### src/rtl/icache.sv
// icache -- direct-mapped, read-only instruction cache.
//
// Hits are answered combinationally in the same cycle as pc_i. A miss raises
// stall_o and runs a single-line refill through a req/ready handshake. The
// refill is tied to the address latched on the miss, so a redirect of pc_i
// during the refill does not cancel it. The new PC is looked up again in
// FILL.
//
// Parameters:
//   LINES   number of lines (power of two, >= 2)
//   LINE_W  line width in bits (four 32-bit words)
//   ADDR_W  address width
//
// Ports:
//   clk_i        clock, rising edge
//   rst_i        synchronous active-high reset
//   pc_i         fetch address (bits [1:0] ignored)
//   flush_i      invalidate all lines
//   instr_o      instruction word at pc_i, valid when stall_o = 0
//   stall_o      miss or refill in progress
//   mem_req_o    refill request, held until mem_ready_i
//   mem_addr_o   line-aligned refill address
//   mem_ready_i  one-cycle pulse carrying the refill line
//   mem_data_i   refill line, word 0 in bits [31:0]
//
// Optional feature (macro ICACHE_PERF_CNT_EN):
//   hit_cnt_o    saturating count of IDLE/FILL cycles that hit
//   miss_cnt_o   saturating count of IDLE-to-REQ transitions
module icache #(
  parameter int LINES  = 4,
  parameter int LINE_W = 128,
  parameter int ADDR_W = 32
) (
  input  logic              clk_i,
  input  logic              rst_i,
  input  logic [ADDR_W-1:0] pc_i,
  input  logic              flush_i,
  output logic [31:0]       instr_o,
  output logic              stall_o,
  output logic              mem_req_o,
  output logic [ADDR_W-1:0] mem_addr_o,
  input  logic              mem_ready_i,
  input  logic [LINE_W-1:0] mem_data_i
`ifdef ICACHE_PERF_CNT_EN
  ,
  output logic [31:0]       hit_cnt_o,
  output logic [31:0]       miss_cnt_o
`endif
);

  localparam int IDX_W = $clog2(LINES);
  localparam int TAG_W = ADDR_W - 4 - IDX_W;

  typedef enum logic [1:0] {
    IDLE = 2'd0,
    REQ  = 2'd1,
    FILL = 2'd2
  } state_t;

  state_t            state_reg, state_next;
  logic [ADDR_W-1:0] addr_reg, addr_next;
  logic              stale_reg, stale_next;
  logic [LINES-1:0]  valid_reg;

  // Tag and data storage are not reset; only the valid bits are.
  logic [TAG_W-1:0]  tag_mem  [LINES];
  logic [LINE_W-1:0] data_mem [LINES];

  logic [IDX_W-1:0]  pc_idx;
  logic [TAG_W-1:0]  pc_tag;
  logic [1:0]        pc_word;
  logic [LINE_W-1:0] line_rd;
  logic              hit;

  logic              fill_we;
  logic              fill_valid;
  logic [IDX_W-1:0]  fill_idx;
  logic [TAG_W-1:0]  fill_tag;

  // The byte offset within a word never affects the lookup.
  logic              unused_pc_bits;
  assign unused_pc_bits = ^pc_i[1:0];

  assign pc_idx  = pc_i[IDX_W+3:4];
  assign pc_tag  = pc_i[ADDR_W-1:IDX_W+4];
  assign pc_word = pc_i[3:2];
  assign line_rd = data_mem[pc_idx];
  assign hit     = valid_reg[pc_idx] && (tag_mem[pc_idx] == pc_tag);
  assign instr_o = line_rd[{pc_word, 5'b00000} +: 32];

  assign fill_idx   = addr_reg[IDX_W+3:4];
  assign fill_tag   = addr_reg[ADDR_W-1:IDX_W+4];
  // A flush seen at any point of the refill, including the data cycle,
  // leaves the refilled line invalid.
  assign fill_valid = !stale_reg && !flush_i;
  assign mem_addr_o = addr_reg;

  always_comb begin
    state_next = state_reg;
    addr_next  = addr_reg;
    stale_next = stale_reg;
    stall_o    = 1'b1;
    mem_req_o  = 1'b0;
    fill_we    = 1'b0;
    case (state_reg)
      IDLE: begin
        stall_o = !hit;
        if (!hit) begin
          addr_next  = {pc_i[ADDR_W-1:4], 4'b0000};
          state_next = REQ;
        end
      end
      REQ: begin
        mem_req_o = 1'b1;
        if (flush_i) begin
          stale_next = 1'b1;
        end
        if (mem_ready_i) begin
          fill_we    = !rst_i;
          stale_next = 1'b0;
          state_next = FILL;
        end
      end
      FILL: begin
        stall_o    = !hit;
        state_next = IDLE;
      end
      default: begin
        state_next = IDLE;
      end
    endcase
  end

  always_ff @(posedge clk_i) begin
    if (rst_i) begin
      state_reg <= IDLE;
      addr_reg  <= '0;
      stale_reg <= 1'b0;
      valid_reg <= '0;
    end else begin
      state_reg <= state_next;
      addr_reg  <= addr_next;
      stale_reg <= stale_next;
      if (flush_i) begin
        valid_reg <= '0;
      end
      // Placed after the flush clear so the filled line's bit is decided
      // only by fill_valid, which already accounts for flush_i.
      if (fill_we) begin
        valid_reg[fill_idx] <= fill_valid;
      end
    end
  end

  always_ff @(posedge clk_i) begin
    if (fill_we) begin
      tag_mem[fill_idx]  <= fill_tag;
      data_mem[fill_idx] <= mem_data_i;
    end
  end

`ifdef ICACHE_PERF_CNT_EN
  logic [31:0] hit_cnt_reg;
  logic [31:0] miss_cnt_reg;
  logic        hit_evt;
  logic        miss_evt;

  assign hit_evt  = ((state_reg == IDLE) || (state_reg == FILL)) && hit;
  assign miss_evt = (state_reg == IDLE) && !hit;

  always_ff @(posedge clk_i) begin
    if (rst_i) begin
      hit_cnt_reg  <= '0;
      miss_cnt_reg <= '0;
    end else begin
      if (hit_evt && (hit_cnt_reg != 32'hFFFF_FFFF)) begin
        hit_cnt_reg <= hit_cnt_reg + 32'd1;
      end
      if (miss_evt && (miss_cnt_reg != 32'hFFFF_FFFF)) begin
        miss_cnt_reg <= miss_cnt_reg + 32'd1;
      end
    end
  end

  assign hit_cnt_o  = hit_cnt_reg;
  assign miss_cnt_o = miss_cnt_reg;
`endif

endmodule

### config.mk
export PLATFORM = asap7
export DESIGN_NAME = icache
export DESIGN_NICKNAME = d
export VERILOG_FILES = /design/src/rtl/icache.sv
export SDC_FILE = /design/constraint.sdc
export NUM_CORES = 1
export LEC_CHECK = 0
export CORE_ASPECT_RATIO = 0.5
export CORE_MARGIN = 1
export CORE_UTILIZATION = 46
export CORNER = WC
export DETAILED_ROUTE_END_ITERATION = 8
export DONT_BUFFER_PORTS = 1
export GPL_TIMING_DRIVEN = 0
export PLACE_DENSITY_LB_ADDON = 0.05
export SYNTH_ARGS = -nofsm -noshare
export SYNTH_HDL_FRONTEND = slang
export SYNTH_SLANG_ARGS = --single-unit
### constraint.sdc
# times in ps, capacitances in fF
create_clock -name clk_i -period 1910 [get_ports clk_i]
set_input_delay 573 -clock clk_i [delete_from_list [all_inputs] [get_ports clk_i]]
set_output_delay 573 -clock clk_i [all_outputs]
set_load 2 [all_outputs]
# --- Word-level counts from Yosys, hierarchy flattened ---
# Memory sizes are Yosys's and may differ from the RTL's.
# Cells that the tools add are included.
classes:
  n_lt_le_gt_ge: 3
  n_mul: 0
  reduce_logical: 13
  div_mod_pow: 0
  addsub: 0
  n_bitwise: 1
  shifts: 1
  eq_ne: 5
  n_mux: 19
ops:
  columns: ["op", "count"]
  rows:
  - ["$shiftx A128 B8 Y32", 1]
  - ["$eq A26 B26 Y1", 1]
  - ["$mux W4", 3]
  - ["$mux W1", 10]
  - ["$lt A2 B3 Y1 const B", 2]
  - ["$reduce_and A2 Y1", 3]
  - ["$bwmux W4", 1]
  - ["$logic_not A1 Y1", 4]
  - ["$mux W2", 2]
  - ["$ne A2 B2 Y1 const B", 2]
  - ["$pmux W2 S2", 1]
  - ["$logic_and A1 B1 Y1", 3]
  - ["$bmux W1 S2", 1]
  - ["$demux W1 S2", 1]
  - ["$eq A2 B1 Y1 const B", 1]
  - ["$eq A2 B2 Y1 const B", 1]
  - ["$ge A2 B1 Y1 const B", 1]
  - ["$logic_not A2 Y1", 1]
  - ["$reduce_bool A2 Y1", 1]
  - ["$reduce_or A2 Y1", 1]
  - ["$not A1 Y1", 1]
word_totals:
  out_inout_bits: 66
  ramBits: 616
  memories: 2
  reg_bits: 35
  inputBits: 164
  romBits: 0
  latch_bits: 0
mem_list:
  columns: ["memory", "words", "word_bits", "read_ports", "rd_clocked_by_memory_dff", "write_ports", "line_no", "rtl"]
  rows:
  - ["data_mem", 4, 128, 1, 0, 1, "67", "logic [LINE_W-1:0] data_mem [LINES];"]
  - ["tag_mem", 4, 26, 1, 0, 1, "66", "logic [TAG_W-1:0] tag_mem [LINES];"]

# --- Logic depth before layout (Yosys ltp) ---
# Gate-level depths: netlist of run 1.
logic_depth:
  depth_word: 6
  depth_mapped: 12
  depth_no_buf: 8

# --- Worst setup path before layout of run 1 ---
# OpenSTA, ideal clock, no wires.
synth_path:
  kind: "input-to-output"
  start: "input pc_i[4]"
  end: "output instr_o[29]"
  path_slack_ps: 333.0
  arrival_ps: 1004.0
  path_stages: 10
  n_path_buf: 5
  t_required_ps: 1337.0
  path_cell_list: "BUFx2 BUFx2 BUFx3 BUFx3 BUFx3 NAND2x1 OA211x2 OR3x1 OA211x2 AO21x1"
synth_via:
  elab_chain_cells: 2
synth_lines:
  columns: ["element", "line_no", "rtl"]
  rows:
  - ["start, declared", "36", "input logic [ADDR_W-1:0] pc_i,"]
  - ["$mem_v2 Z4 W128", null, null]
  - ["$shiftx A128 B8 Y32", "89", "assign instr_o = line_rd[{pc_word, 5'b00000} +: 32];"]
  - ["end, declared", "38", "output logic [31:0] instr_o,"]
# No other way between the ends.

# --- Worst setup path in the final report of run 1 ---
layout_path:
  start: "input pc_i[4]"
  end: "output instr_o[26]"
# Same word-level chain as after synthesis.

==> flow_summary_export.csv, run 1 <==
group,metric,value,unit
critical_path,cp_slowest_cell,"BUFx2",
yosys,yosysSeqAreaShare,43.2,%
clock_tree,numCtsBuffers,34,
clock_tree,cts.sinks,651,
critical_path,crit_type,"in2out",
global_routing,grt_max_degree,28,
timing,relSlewSlack,54.9,%
yosys,ys.flop_type,"DFFHQNx1",
critical_path,crit_fanout,10,
timing,fin_crit_sh,90.0,%
critical_path,crit_arrival,1146,ps
timing,hold_viol_final,0,
finish,drive_above_1_share,29.6,%
timing,fin_crit,1719,ps
run,maxCapViolCount,0,
power,p_leak,5360,nW
yosys,synth.top_cell.area_share,43.2,%
clock_tree,htreeDepth,2,
outcome,run_status,"complete, no violations",
clock_tree,clkLatencyLatePin,117,ps
die,die_w,45.7,microns
routing,detail_route.drc_violations,0,
finish,largest_register,"data_mem",
critical_path,end_kind,"primary output",
critical_path,cp_num_buf_inv,5,
routing,wire_per_inst,3.24,microns
yosys,ys_types,33,
die,core_area,942,sq um
clock_tree,cts-resized-gates,0,
critical_path,max_stage_delay,83,ps
global_routing,grt_pass1_vias,27000,
clock_tree,path_clk_slew,23,ps
routing,drt.antenna.violating_nets,0,
routing,num_vias,31000,
die,die_y,23.8,microns
critical_path,path_common_cell,"BUFx2",
routing,routed_wl,12300,microns
critical_path,crit_cells,10,
routing,drtIter0Drc,729,
global_routing,grt_first_pass_wirelength,17200,microns
clock_tree,postCtsHoldBufs,0,
yosys,yosysWarnings,1,
clock_tree,cts_buffer_depth,3,
yosys,syn_area,439,sq um
timing,tns,0,ps
timing,rsz0062_at_grt,"false",
finish,largest_reg_flops,512,
yosys,synth_area_leaders,"DFFHQNx1 (43%), AO21x1 (14%), NOR2x1 (6.5%)",
yosys,avgSynthCellArea,0.125,sq um
critical_path,required,1337,ps
timing,fmax,582,MHz
routing,via_per_inst,8.17,
yosys,async_flop_share,0,%
global_routing,grt_usage,13.1,%
die,num_rows,80,
finish,fillers,4997,
critical_path,r2r_cells,10,
clock_tree,cts_tree,"done",
global_routing,gr-total-overflow,0,
routing,drt_pass1_iterations,4,
place,portBuffers,0,
finish,fin_util,49.3,%
die,pin_count,230,
power,p_per_area,2530,nW/um^2
finish,area_growth,5.80,%
die,dieArea,1090,sq um
yosys,syn_inst,3523,
critical_path,path_cells,"BUFx2 -> BUFx2 -> BUFx3 -> BUFx2 -> BUFx2 -> NAND2x1 -> OA211x2 -> OR3x1 -> OA21x2 -> AO21x1",
finish,finalNetCount,3726,
critical_path,crit_family,"buffers and inverters",
timing,finClkSkew,13.0,ps
place,hpwl,8920,microns
finish,insertedDiodeCount,0,
critical_path,start_kind,"input pin",
power,ir_drop,1620,uV
place,gp_congestion,0.608,
hold_path,worstHoldPathCells,1,
hold_path,hp-class,"reg2reg",
timing,tightest_slew,144,ps
timing,maxSlewViolCount,0,
die,initial_utilization,46.6,%
clock_tree,clockRootBuffer,"BUFx16f",
timing,hold_ws,90.0,ps
timing,setup_viol,0,
yosys,synth-seq-cells,651,
yosys,synth_top_area_cell,"DFFHQNx1",
clock_tree,cts_setup_buffers,0,
==> cell type report <==
type / count / area [sq um] / share of cell area, %
Clock buffer: 53 / 18.8 / 4.04
Multi-Input combinational cell: 2261 / 214 / 46.0
Sequential cell: 651 / 190 / 40.9
Tie cell: 4 / 0.175 / 0.0377
Tap cell: 201 / 5.86 / 1.26
Buffer: 282 / 21.2 / 4.56
Inverter: 328 / 14.4 / 3.09
Clock inverter: 8 / 0.685 / 0.148
==> stage by stage <==
| step | instances | setup slack [ps] | power [mW] | area [sq um] |
|---|---|---|---|---|
| after floorplan | 3526 | 333 | 0.859 | 439 |
| after global placement | 3727 | 197 | 0.892 | 445 |
| after detailed placement | 3727 | 199 | 0.895 | 445 |
| after CTS | 3788 | 197 | 1.18 | 465 |
| after global routing | 3788 | 178 | 1.21 | 465 |
| final | 3788 | 191 | 1.18 | 465 |
==> worst paths after layout <==
kind	startpoint	to	slack, ps
setup / recovery	pc_i[4]	instr_o[26]	191
hold / removal	mem_addr_o[9]	mem_addr_o[9]	90
setup reg to reg	state_reg[1]	data_mem[1][62]	1267
hold reg to reg	mem_addr_o[9]	mem_addr_o[9]	90
==> layer usage <==
layer | vias to the layer above | share of wire, % | track usage [%] | wire [microns]
M1 | 11700 | - | - | -
M2 | 17200 | 40 | 30.2 | 4880
M3 | 1784 | 46 | 26.2 | 5640
M4 | 302 | 9.5 | 4.05 | 1160
M5 | 4 | 4.9 | 3.83 | 601
M6 | 2 | 0 | 0 | 0
M7 | - | 0 | 0 | 0
==> cells in the final DEF, fill, tap and decap left out, drive strengths merged, types with 2 or more instances in the layout <==
cell,netlist,layout
OAI21,7,7
BUF,282,335
AO21,712,712
NOR2,328,328
OR3,79,79
OR2,11,11
OA22,3,3
AND2,303,303
DFFHQN,651,651
OA21,136,136
AND5,3,3
AO211,3,3
TIELO,1,4
AND3,34,34
INV,328,336
AOI211,2,2
AOI221,29,29
XNOR2,19,19
OA211,242,242
AOI22,5,5
AOI21,12,12
AND4,5,5
NAND2,324,324
==> cells in the mapped netlist (2+ instances only) <==
cell      instances
AND2x2          303
AND3x1           34
AND4x1            5
AND5x1            3
AO211x2           3
AO21x1          711
AOI211x1          2
AOI21x1          12
AOI221x1         29
AOI22x1           5
BUFx2           266
BUFx3            11
BUFx6f            4
DFFHQNx1        651
INVx1           327
NAND2x1         324
NOR2x1          328
OA211x2         242
OA21x2          136
OA22x2            3
OAI21x1           7
OR2x2            11
OR3x1            79
XNOR2x2          18
==> logic make-up (layout without fill, tap and decap cells) <==
kind of cell	Yosys count	count (layout)	synth area share (%)
AND/OR/NAND/NOR	1088	1088	21.7
other	1	4	0.00996
flip-flops	651	651	43.2
AO/OA/AOI/OAI	1154	1154	26.2
XOR/XNOR	19	19	0.697
buffers and inverters	610	671	8.10
==> where the power goes <==
| group | internal (mW) | switching (mW) | total, mW |
|---|---|---|---|
| Combinational | 0.195 | 0.126 | 0.323 |
| Clock | 0.175 | 0.114 | 0.289 |
| Sequential | 0.500 | 0.0614 | 0.563 |
| Total | 0.869 | 0.302 | 1.18 |
==> worst register-to-register path, delay by kind of cell (launching register included) <==
| kind | cells | stage delay [ps] |
|---|---|---|
| buffers and inverters | 6 | 346 |
| DFF | 1 | 76 |
| AOI/OAI and AO/OA | 1 | 38 |
| and+or+nand+nor | 3 | 172 |
No activity file was read; power rests on OpenSTA's default activity.
==> inputs of run 2 (changes only) <==
Settings changed: ABC_AREA set to 1.
==> run 2 against run 1 <==
Final area grew 2.7%. Combinational power decreased by 2%. Flip-flop and latch count is the same. Critical path depth unchanged. Via count increased by 9.5%. First-iteration DRC count shrank 5.1%. Setup slack worse by 38 ps. Sequential power increased by 7.8%. Synthesized area grew 3.1%. Clock power fell by 7%. Synthesized cell count rose by 1.3%. Critical path type unchanged.
==> flow_summary_export.csv, run 2 <==
group,metric,value,unit
routing,num_vias,33900,
critical_path,crit_fanout,10,
critical_path,required,1337,ps
clock_tree,cts_tree,"done",
power,p_leak,5180,nW
timing,rsz0062_at_grt,"false",
die,num_rows,81,
clock_tree,clkLatencyLatePin,121,ps
yosys,ys.flop_type,"DFFHQNx1",
clock_tree,clockRootBuffer,"BUFx16f",
timing,maxSlewViolCount,0,
timing,hold_viol_final,0,
yosys,async_flop_share,0,%
die,core_area,970,sq um
timing,tns,0,ps
finish,final_cell_area,477,sq um
place,gp_congestion,0.646,
global_routing,grt_usage,15.8,%
finish,final_common_cell,"AO21x1",
clock_tree,postCtsHoldBufs,0,
yosys,avgSynthCellArea,0.127,sq um
routing,drtIter0Drc,692,
routing,detail_route.drc_violations,0,
place,placed_area,459,sq um
yosys,ys_types,33,
global_routing,grt_pass1_vias,28400,
clock_tree,cts_setup_buffers,0,
yosys,synth.top_cell.area_share,41.9,%
global_routing,grt_first_pass_wirelength,20600,microns
finish,area_growth,5.29,%
yosys,synth-seq-cells,651,
yosys,yosys.cell_count.top_type,"AO21x1",
yosys,synth_area_leaders,"DFFHQNx1 (42%), AO21x1 (18%), NOR2x1 (15%)",
timing,finClkSkew,11.5,ps
yosys,yosysSeqAreaShare,41.9,%
die,pin_count,230,
yosys,synth_top_area_cell,"DFFHQNx1",
yosys,yosysWarnings,1,
timing,tightest_slew,182,ps
timing,relSlewSlack,43.2,%
hold_path,hp-class,"reg2reg",
die,die_y,24.2,microns
clock_tree,cts.sinks,651,
clock_tree,cts_buffer_depth,3,
timing,fmax,569,MHz
global_routing,gr-total-overflow,0,
finish,largest_register,"data_mem",
routing,drt_pass1_iterations,4,
finish,finalNetCount,3772,
die,initial_utilization,46.7,%
finish,fillers,5051,
critical_path,start_kind,"input pin",
power,power,1.19,mW
routing,routed_wl,15300,microns
routing,drt.antenna.violating_nets,0,
timing,fin_crit,1757,ps
die,dieArea,1120,sq um
critical_path,crit_type,"in2out",
critical_path,regToRegSetupSlack,1310,ps
routing,via_per_inst,8.84,
finish,drive_above_1_share,13.8,%
clock_tree,path_clk_slew,23,ps
timing,setup_viol,0,
clock_tree,htreeDepth,2,
place,portBuffers,0,
finish,final_cell_mix,"AO21x1 (955), NOR2x1 (777), DFFHQNx1 (651), BUFx2 (273), AOI21x1 (226)",
power,p_per_area,2500,nW/um^2
critical_path,crit_arrival,1184,ps
clock_tree,numCtsBuffers,34,
yosys,syn_inst,3569,
finish,largest_reg_flops,512,
timing,fin_crit_sh,92.0,%
critical_path,end_kind,"primary output",
global_routing,grt_max_degree,28,
die,die_w,46.4,microns
yosys,syn_area,453,sq um
routing,wire_per_inst,3.99,microns
clock_tree,cts-resized-gates,0,
run,maxCapViolCount,0,
finish,insertedDiodeCount,0,
outcome,run_status,"complete, no violations",
power,ir_drop,1020,uV
place,hpwl,11000,microns
yosys,yosys-top-cells-count,"AO21x1 (955), NOR2x1 (777), DFFHQNx1 (651)",
[run 2: cell count changes after synthesis, sizes merged, moves of 19 or more]
cell	delta
BUF	+40
XNOR2	-19
NAND2	-245
AOI221	-29
AND2	-263
AO21	+243
AO32	+29
INV	-197
OAI21	+133
AOI21	+214
OA211	-237
OA21	-120
NOR2	+478
[run 2: stage by stage]
stage          utilization [%]  setup slack, ps  hold slack [ps]  std cells
6_report                  49.2              153              106       3835
2_1_floorplan                -              353              102       3572
3_5_place_dp              47.3              184              105       3775
5_1_grt                   49.2              157              107       3835
3_3_place_gp              47.3              183              104       3775
4_1_cts                   49.2              182              106       3835
[run 2: cell families after synthesis]
logic type	synth area share (%)
AO/OA/AOI/OAI	29.2
XOR/XNOR	0.106
buffers and inverters	7.12
flip-flops	41.9
other	0.00966
AND/OR/NAND/NOR	21.6
[run 2: final cells by class]
class	instances	area [sq um]	share of cell area (%)
Buffer	322	26.4	5.54
Tie cell	4	0.175	0.0367
Clock buffer	49	16.3	3.43
Tap cell	203	5.92	1.24
Inverter	131	5.80	1.22
Clock inverter	11	1.57	0.330
Sequential cell	651	190	39.8
Multi-Input combinational cell	2464	231	48.4
[run 2: path summary, 6_finish.rpt]
| path | startpoint | endpoint | depth (start not counted) |
|---|---|---|---|
| worst max register to register | state_reg[0] | data_mem[0][30] | 9 |
| worst min-delay path | data_mem[3][18] | data_mem[3][18] | 2 |
| worst min register to register | data_mem[3][18] | data_mem[3][18] | 2 |
| worst max-delay path | pc_i[4] | instr_o[21] | 10 |
[run 2: where the power goes]
| part | switching [mW] | total [mW] | internal [mW] |
|---|---|---|---|
| logic | 0.138 | 0.316 | 0.175 |
| clock network | 0.117 | 0.270 | 0.152 |
| registers | 0.0880 | 0.607 | 0.517 |
[run 2: worst max-delay path, stage by stage]
cell,delay [ps]
BUFx6f,27
INVx4,22
BUFx2,69
BUFx2,71
BUFx2,75
BUFx2,103
AOI21x1,42
OR3x1,67
AO32x1,63
BUFx2,40
[run 2: routing by layer]
layer / GRT usage (%) / vias up / wire length [microns]
M5: 4.26 / 32 / 699
M6: 0.432 / 2 / 79
M3: 29.8 / 2607 / 6740
M7: 0 / - / 0
M2: 36.4 / 18900 / 5750
M4: 7.14 / 410 / 2030
M1: - / 11900 / -
==> inputs of run 3 (changes only) <==
Settings changed: CORE_UTILIZATION 46 to 35, GPL_TIMING_DRIVEN 0 to 1.
==> run 3 against run 2 <==
Sequential share of layout area up 1.4 points. Flip-flop and latch count unchanged. First-iteration DRC count down 27%. Clock skew up 0.76 ps. Critical path type unchanged. Largest power group unchanged.
==> flow_summary_export.csv, run 3 (synthesis gave the netlist of run 2 again) <==
group,metric,value,unit
critical_path,crit_arrival,1207,ps
finish,largest_reg_flops,512,
finish,drive_above_1_share,6.93,%
die,initial_utilization,35.5,%
clock_tree,cts-resized-gates,0,
critical_path,crit_fanout,134,
finish,final_cells,3642,
power,ir_drop,803,uV
finish,final_cell_mix,"AO21x1 (955), NOR2x1 (777), DFFHQNx1 (651), AOI21x1 (226), OAI21x1 (140)",
timing,fin_crit_sh,93.2,%
global_routing,grt_pass1_vias,26100,
place,hpwl,7120,microns
die,die_y,27.4,microns
timing,relSlewSlack,19.7,%
global_routing,gr-total-overflow,0,
routing,routed_wl,11500,microns
finish,final_common_cell,"AO21x1",
clock_tree,numCtsBuffers,36,
routing,via_per_inst,7.88,
die,dieArea,1450,sq um
critical_path,required,1337,ps
global_routing,grt_usage,9.26,%
finish,insertedDiodeCount,0,
timing,maxSlewViolCount,0,
die,num_rows,93,
clock_tree,clockRootBuffer,"BUFx16f",
outcome,run_status,"complete, no violations",
place,gp_congestion,0.540,
routing,drt.antenna.violating_nets,0,
critical_path,end_kind,"primary output",
finish,largest_register,"data_mem",
clock_tree,cts.sinks,651,
die,core_area,1280,sq um
clock_tree,cts_setup_buffers,0,
global_routing,grt_max_degree,195,
critical_path,start_kind,"input pin",
timing,tns,0,ps
routing,num_vias,28700,
finish,area_growth,1.69,%
timing,fin_crit,1780,ps
clock_tree,cts_tree,"done",
power,p_leak,4850,nW
critical_path,crit_type,"in2out",
place,portBuffers,0,
hold_path,hp-class,"reg2reg",
timing,tightest_slew,257,ps
clock_tree,clkLatencyLatePin,119,ps
die,die_w,52.9,microns
finish,fillers,6175,
routing,detail_route.drc_violations,0,
timing,rsz0062_at_grt,"false",
clock_tree,postCtsHoldBufs,0,
timing,setup_viol,0,
finish,finalNetCount,3500,
power,p_per_area,2560,nW/um^2
place,dp_cells,3576,
timing,fmax,562,MHz
routing,drt_pass1_iterations,4,
die,pin_count,230,
run,maxCapViolCount,0,
clock_tree,path_clk_slew,25,ps
timing,hold_viol_final,0,
timing,finClkSkew,12.3,ps
clock_tree,htreeDepth,2,
routing,wire_per_inst,3.15,microns
power,power,1.18,mW
routing,drtIter0Drc,502,
global_routing,grt_first_pass_wirelength,16600,microns
clock_tree,cts_buffer_depth,3,
-- run 3: final timing paths --
check | start | to | slack [ps] | cells past startpoint
worst max-delay path | pc_i[4] | instr_o[20] | 130 | 9
worst min-delay path | data_mem[1][85] | data_mem[1][85] | 106 | 2
worst max register to register | state_reg[0] | data_mem[0][56] | 1186 | 7
worst min register to register | data_mem[1][85] | data_mem[1][85] | 106 | 2
-- run 3: area by class of cell --
cell class | count | area [sq um] | area share (%)
multi-input combinational | 2464 | 231 | 50.1
timing repair buffer | 48 | 7.19 | 1.56
clock inverter | 7 | 0.700 | 0.152
clock buffer | 56 | 17.6 | 3.82
tap | 281 | 8.19 | 1.78
inverter | 131 | 6.09 | 1.32
sequential | 651 | 190 | 41.2
tie | 4 | 0.175 | 0.0380
-- run 3: power by group --
group / internal, mW / leakage (nW) / switching [mW] / total (mW)
registers: 0.517 / 2070 / 0.0831 / 0.602
clock network: 0.161 / 396 / 0.115 / 0.276
logic: 0.170 / 2390 / 0.125 / 0.298
total: 0.849 / 4850 / 0.323 / 1.18
-- run 3: layer usage --
layer / GRT usage, % / share of wire [%] / wire, microns / up-vias
M7: 0 / 0 / 0 / -
M6: 0 / 0 / 0 / 0
M5: 3.16 / 5.6 / 645 / 4
M4: 2.42 / 6.1 / 701 / 279
M3: 17.8 / 45 / 5160 / 998
M2: 22.0 / 43 / 4950 / 16000
M1: - / - / - / 11400
-- run 3: worst max-delay path, stage by stage --
cell and delay [ps]:
BUFx24 40, BUFx24 62, INVx13 109, BUFx5 113, AO21x1 41, AO21x1 25, AND3x1 49, NOR2x1 21
AO32x1 64
-- run 3: through the flow --
| step | hold WS (ps) | area, sq um | setup WS (ps) | util (%) |
|---|---|---|---|---|
| after global placement | 105 | 441 | 185 | 34.6 |
| after CTS | 106 | 459 | 188 | 36.0 |
| after floorplan | 102 | 453 | 353 | - |
| final | 106 | 461 | 130 | 36.1 |
| after detailed placement | 105 | 441 | 198 | 34.6 |
| after global routing | 108 | 461 | 105 | 36.1 |
